### src/rtl/piso_serializer.sv
// Parallel-in/serial-out shifter: DATA_W-bit words in on valid/ready, one bit per transfer out,
// with first/last flags. Latency 1 cycle from word acceptance to first bit; a 1-entry holding register gives gap-free frames.
module piso_serializer #(
  parameter int DATA_W    = 8,
  parameter bit MSB_FIRST = 1'b1
) (
  input  logic              CLK,
  input  logic              RST,
  input  logic [DATA_W-1:0] in_data,
  input  logic              in_valid,
  output logic              in_ready,
  output logic              ser_bit,
  output logic              ser_valid,
  input  logic              ser_ready,
  output logic              ser_first,
  output logic              ser_last,
  output logic              busy
);

  localparam int CW = $clog2(DATA_W);
  localparam logic [CW-1:0] LAST_CNT = CW'(DATA_W - 1);

  typedef enum logic {
    IDLE  = 1'b0,
    SHIFT = 1'b1
  } state_t;

  state_t            state, state_nxt;
  logic [DATA_W-1:0] sr, sr_nxt;
  logic [DATA_W-1:0] hr, hr_nxt;
  logic [CW-1:0]     cnt, cnt_nxt;
  logic              hr_full, hr_full_nxt;

  logic              in_fire;
  logic              bit_fire;
  logic              at_last;
  logic [DATA_W-1:0] sr_shifted;
  logic              sr_head;

  assign in_ready  = !RST && !hr_full;
  assign in_fire   = in_valid && in_ready;
  assign ser_valid = (state == SHIFT);
  assign bit_fire  = ser_valid && ser_ready;
  assign at_last   = (cnt == LAST_CNT);

  // The head of SR is always the next bit on the wire; shifting moves the next bit into it.
  assign sr_head    = MSB_FIRST ? sr[DATA_W-1] : sr[0];
  assign sr_shifted = MSB_FIRST ? {sr[DATA_W-2:0], 1'b0} : {1'b0, sr[DATA_W-1:1]};

  assign ser_bit   = ser_valid && sr_head;
  assign ser_first = ser_valid && (cnt == '0);
  assign ser_last  = ser_valid && at_last;
  assign busy      = ser_valid || hr_full;

  always_ff @(posedge CLK or posedge RST) begin
    if (RST) begin
      state   <= IDLE;
      sr      <= '0;
      hr      <= '0;
      cnt     <= '0;
      hr_full <= 1'b0;
    end else begin
      state   <= state_nxt;
      sr      <= sr_nxt;
      hr      <= hr_nxt;
      cnt     <= cnt_nxt;
      hr_full <= hr_full_nxt;
    end
  end

  always_comb begin
    state_nxt   = state;
    sr_nxt      = sr;
    hr_nxt      = hr;
    cnt_nxt     = cnt;
    hr_full_nxt = hr_full;

    case (state)
      IDLE: begin
        if (in_fire) begin
          sr_nxt    = in_data;
          cnt_nxt   = '0;
          state_nxt = SHIFT;
        end
      end

      SHIFT: begin
        if (bit_fire && at_last) begin
          cnt_nxt = '0;
          if (hr_full) begin
            sr_nxt      = hr;
            hr_full_nxt = 1'b0;
          end else if (in_fire) begin
            // Word arriving on the frame boundary bypasses HR straight into SR.
            sr_nxt = in_data;
          end else begin
            state_nxt = IDLE;
          end
        end else begin
          if (bit_fire) begin
            sr_nxt  = sr_shifted;
            cnt_nxt = cnt + CW'(1);
          end
          if (in_fire) begin
            hr_nxt      = in_data;
            hr_full_nxt = 1'b1;
          end
        end
      end

      default: state_nxt = IDLE;
    endcase
  end

endmodule

### config.mk
export PLATFORM = asap7
export DESIGN_NAME = piso_serializer
export DESIGN_NICKNAME = d
export VERILOG_FILES = /design/src/rtl/piso_serializer.sv
export SDC_FILE = /design/constraint.sdc
export NUM_CORES = 1
export LEC_CHECK = 0
export ABC_AREA = 1
export ABC_CLOCK_PERIOD_IN_PS = 220
export BUFFER_PORTS_ARGS = -buffer_cell BUFx2_ASAP7_75t_R
export CAP_MARGIN = 25
export CORE_ASPECT_RATIO = 1.2
export CORE_MARGIN = 1
export CORE_UTILIZATION = 35
export CORNER = BC
export CTS_BUF_LIST = BUFx2_ASAP7_75t_R
export CTS_CLUSTER_DIAMETER = 20
export CTS_CLUSTER_SIZE = 20
export DETAILED_ROUTE_END_ITERATION = 8
export GPL_ROUTABILITY_DRIVEN = 0
export GPL_TIMING_DRIVEN = 0
export PLACE_DENSITY = 0.51
export SYNTH_ARGS = -nofsm -noshare
export SYNTH_HDL_FRONTEND = slang
export SYNTH_SLANG_ARGS = --single-unit
### constraint.sdc
# times in ps, capacitances in fF
create_clock -name CLK -period 220 [get_ports CLK]
set_clock_uncertainty 10 [all_clocks]
set_input_delay 22 -clock CLK [delete_from_list [all_inputs] [get_ports CLK]]
set_output_delay 22 -clock CLK [all_outputs]
set_load 5 [all_outputs]
==> results.yml, run 1 <==
die:
  row_count: 30
  pin_count: 18
  die_w_um: 8.94
  dieHeight_um: 10.3
  core_um2: 55.5
  die_area_um2: 92.2
  initial_utilization_pct: 36.4
finish:
  layout-drive-gt1-share_pct: 31.4
  fin_nets: 217
  final-seq-area_um2: 7.96
  multi_input_area_um2: 10.6
  fillerInstances: 321
  area_growth_pct: 26.0
  final_cells: 264
  num_antenna_cells: 0
critical_path:
  end_kind: "flip-flop"
  reg2regPathDepth: 6
  cp-start-kind: "flip-flop"
  cpPeakStageDelay_ps: 59
  worstSetupPathType: "reg2reg"
  required_ps: 233
  rr_endpoint: "hr_full"
  cpMaxStageDelayCell: "DFFASRHQNx1"
  path_max_fanout: 10
  worstPathArrival_ps: 222
  critPathBufInv: 2
  rrSetupSlack_ps: 12
  crit_chain: "NOR3x2, NAND2x2, AND3x1, BUFx6f, BUFx12f, AO21x2"
  rr_startpoint: "cnt[1]"
  crit_family: "simple AND/OR/NAND/NOR gates"
route:
  drtAntennaViolNets: 0
  first_pass_iters: 3
  vias: 1386
  wl_um: 383
  drtIter0Drc: 10
  drc_errors: 0
  detail_route.vias_per_cell: 5.25
  wire_per_inst_um: 1.45
hold_path:
  min_path_cells: 4
  min_delay_worst_endpoint: "hr[2]"
  hp-class: "in2reg"
  hp-start: "in_data[2]"
synthesis:
  synth.avg_cell_area_um2: 0.137
  synth.top_cells.by_area: "DFFASRHQNx1 (39%), OAI21x1 (14%), NAND2x1 (11%), AND2x2 (5.6%), AOI21x1 (5.2%)"
  yosysTopAreaCell: "DFFASRHQNx1"
  yosysTopAreaCellShare_pct: 39.4
  synth_cell_types: 23
  synth-seq-cells: 21
  yosysSeqAreaShare_pct: 39.4
  yosysWarnings: 1
  syn_inst: 148
  synth_area_um2: 20.2
run:
  max_cap_violations: 0
sta:
  tightest_slew_ps: 82.1
  post-route-min-period_ps: 208
  fmax_ghz: 4.80
  tns_ps: 0
  drv_slew: 0
  slew_headroom_pct: 74.3
  setup_violations: 0
  hold_viol_final: 0
  rsz0062_at_grt: "false"
  fin_crit_sh_pct: 94.7
placed_design:
  port_buffers: 17
  dp_cells: 245
  dp_hpwl_um: 281
power:
  p_clk_share_pct: 9.3
  power.switching_w: 0.000320
  p_leak_nw: 13.0
  p_comb_share_pct: 51.4
  p_int_w: 0.000388
  power.density_mw_per_mm2: 27800
  ir_drop_v: 0.00377
  switching_share_pct: 45.2
  seqPwrFrac_pct: 39.3
global_routing:
  track_usage_pct: 5.34
  overflow: 0
  grt_pass1_vias: 1423
  grt_pass1_wl_um: 627
  grt_max_degree: 23
clocking:
  post_cts_resized: 0
  cts_tree: "built"
  path_clk_slew_ps: 26
  cts.sinks: 21
  clock_latency_ps: 35
  htreeDepth: 1
  cts-root-buf: "BUFx2"
  cts_buffers: 3
  cts_max_path_buffers: 2
run_status:
  status: "completed"
## timing repair
action,in CTS,in global routing
setup endpoints to repair,0,2
hold buffers,14,0
setup buffers,0,1
endpoints found under the hold margin,30,0
## final cells by class
| class | count | area share (%) |
|---|---|---|
| tap | 60 | 6.87 |
| tie | 21 | 3.61 |
| clock buffer | 3 | 0.859 |
| inverter | 16 | 2.86 |
| clock inverter | 1 | 0.229 |
| buffer | 7 | 3.61 |
| multi-input combinational | 103 | 41.5 |
| sequential | 21 | 31.3 |
| timing repair buffer | 32 | 9.22 |
## worst max-delay path by stage
stage | from | end | slack, ps | cells after the start
2_1_floorplan | cnt[1] | hr_full | 24 | 6
3_3_place_gp | RST | hr_full | 2 | 8
3_5_place_dp | RST | hr_full | 3 | 8
4_1_cts | cnt[1] | hr_full | 5 | 6
5_1_grt | cnt[1] | hr_full | 6 | 6
6_report | cnt[1] | hr_full | 12 | 6
## sequential cells by signal, summed over array words and instances (netlist names)
register	count
hr_full	1
sr	8
cnt	3
hr	8
ser_valid	1
## cell families (layout without fill, tap and decap cells)
logic type / Yosys count / count (layout) / synth area share [%]
AND/OR/NAND/NOR: 63 / 63 / 29.9
AO/OA/AOI/OAI: 40 / 40 / 22.3
buffers and inverters: 23 / 59 / 8.15
flip-flops: 21 / 21 / 39.4
other: 1 / 21 / 0.216
## layer usage
layer	part of all wire, %	routed length (um)	up-vias	track usage (%)
M5	2.1	8	0	1.67
M1	-	-	560	-
M4	3.9	15	9	1.28
M6	0	0	0	0
M2	41	156	777	11.5
M7	0	0	-	0
M3	53	202	40	11.4
## synthesized netlist by cell type (all sizes together)
library cell / number
DFFASRHQN: 21
AND2: 13
AND3: 5
OA211: 1
OAI21: 24
NAND2: 28
NOR3: 1
AO21: 6
AND4: 1
AOI21: 9
TIEHI: 1
NAND3: 2
BUF: 7
NOR2: 13
INV: 16
## worst reg2reg max path, stage delays in order, from the launching register on
cell and delay, ps:
DFFASRHQNx1 59, NOR3x2 27, NAND2x2 23, AND3x1 26
BUFx6f 18, BUFx12f 18, AO21x2 16
## cell usage in the layout (no fill, tap or decap), drive strengths merged, types with 2 or more instances in the layout
cell type and n:
BUF 42, NAND2 28, OAI21 24, DFFASRHQN 21, TIEHI 21, INV 17
AND2 13, NOR2 13, AOI21 9, AO21 6, AND3 5, NAND3 2
## power by group through the flow
stage	registers, W	logic, W	clock network [W]
final	0.000278	0.000364	0.0000661
after global routing	0.000282	0.000381	0.0000723
after CTS	0.000281	0.000361	0.0000691
after detailed placement	0.000286	0.000354	0
after global placement	0.000284	0.000352	0
after floorplan	0.000279	0.000305	0
## through the flow
step	utilization [%]	total power [W]	cell area [um^2]	hold slack [ps]	worst slack [ps]
floorplan	-	0.000584	21.1	11.1	24.0
global placement	43.3	0.000636	24.1	28.2	2.21
detailed placement	43.3	0.000640	24.1	28.5	2.55
CTS	45.7	0.000711	25.4	0.711	4.61
global route	45.8	0.000736	25.5	0.287	5.73
finish	45.8	0.000708	25.5	1.45	11.7
Power figures use the tool's default switching activity.
==> run 2, diff against run 1 <==
--- a/config.mk
+++ b/config.mk
@@ -6,7 +6,7 @@
 export NUM_CORES = 1
 export LEC_CHECK = 0
 export ABC_AREA = 1
-export ABC_CLOCK_PERIOD_IN_PS = 220
+export ABC_CLOCK_PERIOD_IN_PS = 240
 export BUFFER_PORTS_ARGS = -buffer_cell BUFx2_ASAP7_75t_R
 export CAP_MARGIN = 25
 export CORE_ASPECT_RATIO = 1.2
==> constraint.sdc (replaced) <==
# times in ps, capacitances in fF
create_clock -name CLK -period 240 [get_ports CLK]
set_clock_uncertainty 10 [all_clocks]
set_input_delay 24 -clock CLK [delete_from_list [all_inputs] [get_ports CLK]]
set_output_delay 24 -clock CLK [all_outputs]
set_load 5 [all_outputs]
==> results.yml, run 2 (synthesis results as in run 1) <==
die:
  die_w_um: 8.94
  initial_utilization_pct: 36.4
  dieHeight_um: 10.3
  row_count: 30
  pin_count: 18
  die_area_um2: 92.2
  core_um2: 55.5
clocking:
  cts-root-buf: "BUFx2"
  post_cts_resized: 0
  htreeDepth: 1
  cts_setup_buffers: 0
  cts_buffers: 3
  cts_max_path_buffers: 2
  path_clk_slew_ps: 29
  cts-hold-fix-buffers: 9
  clock_latency_ps: 35
  cts.sinks: 21
  cts_tree: "built"
route:
  wl_um: 378
  first_pass_iters: 3
  drtIter0Drc: 10
  detail_route.vias_per_cell: 5.21
  wire_per_inst_um: 1.47
  drc_errors: 0
  drtAntennaViolNets: 0
  vias: 1345
critical_path:
  path_max_fanout: 10
  cp-start-kind: "flip-flop"
  crit_chain: "NOR3x2, NAND2x2, AND3x1, BUFx6f, BUFx12f, AO21x2"
  cpPeakStageDelay_ps: 64
  worstPathArrival_ps: 230
  cpMaxStageDelayCell: "DFFASRHQNx1"
  end_kind: "flip-flop"
  required_ps: 254
  worstSetupPathType: "reg2reg"
power:
  switching_share_pct: 45.5
  p_leak_nw: 12.7
  p_clk_share_pct: 9.5
  power.switching_w: 0.000292
  p_comb_share_pct: 50.6
  power_w: 0.000643
  power.density_mw_per_mm2: 25700
  p_int_w: 0.000351
  ir_drop_v: 0.00348
  seqPwrFrac_pct: 40.0
finish:
  final_util_pct: 45.0
  area_growth_pct: 23.7
  final_cells: 258
  fin_nets: 211
  num_antenna_cells: 0
  reg.largest.list: "hr: 8 flops, sr: 8 flops, cnt: 3 flops"
  layout-drive-gt1-share_pct: 29.3
  layout_commonest_cell: "BUFx2"
  mostFrequentLayoutCells: "BUFx2 (30), NAND2x1 (26), OAI21x1 (24)"
sta:
  drv_slew: 0
  rsz0062_at_grt: "false"
  slew_headroom_pct: 74.4
  tns_ps: 0
  holdWs_ps: 2.02
  hold_viol_final: 0
  setup_violations: 0
  fmax_ghz: 4.62
  post-route-min-period_ps: 217
  tightest_slew_ps: 81.9
  fin_crit_sh_pct: 90.2
placed_design:
  dp_hpwl_um: 281
  port_buffers: 17
  dp_cells: 245
run:
  max_cap_violations: 0
run_status:
  status: "completed"
global_routing:
  grt_max_degree: 23
  overflow: 0
  grt_pass1_vias: 1402
  grt_pass1_wl_um: 622
  track_usage_pct: 5.31
hold_path:
  hp-class: "in2reg"
## run 2: changes by cell type in the layout (fill, tap and decap cells not counted), sizes merged
cell / before / now
BUF: 42 / 36
## run 2: worst paths after layout
| kind | startpoint | end | slack [ps] | cells past startpoint |
|---|---|---|---|---|
| max | cnt[1] | hr_full | 23 | 6 |
| min | in_data[5] | hr[5] | 2 | 4 |
| max reg2reg | cnt[1] | hr_full | 23 | 6 |
| min reg2reg | sr[0] | sr[0] | 29 | 1 |
| max in group asynchronous | RST | sr[0] | 199 | 3 |
| min in group asynchronous | RST | sr[3] | 4 | 3 |
## run 2: worst max-delay path, delay by kind of cell, from the launching register on
family | cells | cell delay, ps
and+or+nand+nor | 3 | 77
DFF | 1 | 64
buffers and inverters | 2 | 35
AOI/OAI and AO/OA | 1 | 13
## run 2: area by class of cell
class / instances / area, um^2
plain buffers: 7 / 0.919
clock buffers: 3 / 0.219
tie cells: 21 / 0.919
inverters: 16 / 0.729
clock inverters: 1 / 0.0583
flip-flops and latches: 21 / 7.96
fillers: 321 / 30.5
multi-input cells: 103 / 10.6
repair buffers: 26 / 1.90
well taps: 60 / 1.75
## run 2: power by group through the flow
stage / Sequential (W) / Clock, W / Combinational (W)
floorplan: 0.000256 / 0 / 0.000279
global placement: 0.000260 / 0 / 0.000323
detailed placement: 0.000262 / 0 / 0.000325
CTS: 0.000258 / 0.0000634 / 0.000329
global route: 0.000261 / 0.0000662 / 0.000341
finish: 0.000257 / 0.0000610 / 0.000325
## run 2: through the flow
step                      setup slack [ps]  area, um^2
after global placement                20.2        24.1
after detailed placement              20.5        24.1
final                                 23.5        25.0
after floorplan                       44.0        21.1
after global routing                  17.8        25.0
after CTS                             24.6        25.0
## run 2: per-layer routing
| metal | global-route usage [%] | up-vias | wire (um) |
|---|---|---|---|
| M2 | 11.5 | 744 | 151 |
| M1 | - | 548 | - |
| M7 | 0 | - | 0 |
| M4 | 1.28 | 9 | 16 |
| M3 | 11.2 | 44 | 201 |
| M6 | 0 | 0 | 0 |
| M5 | 1.72 | 0 | 9 |
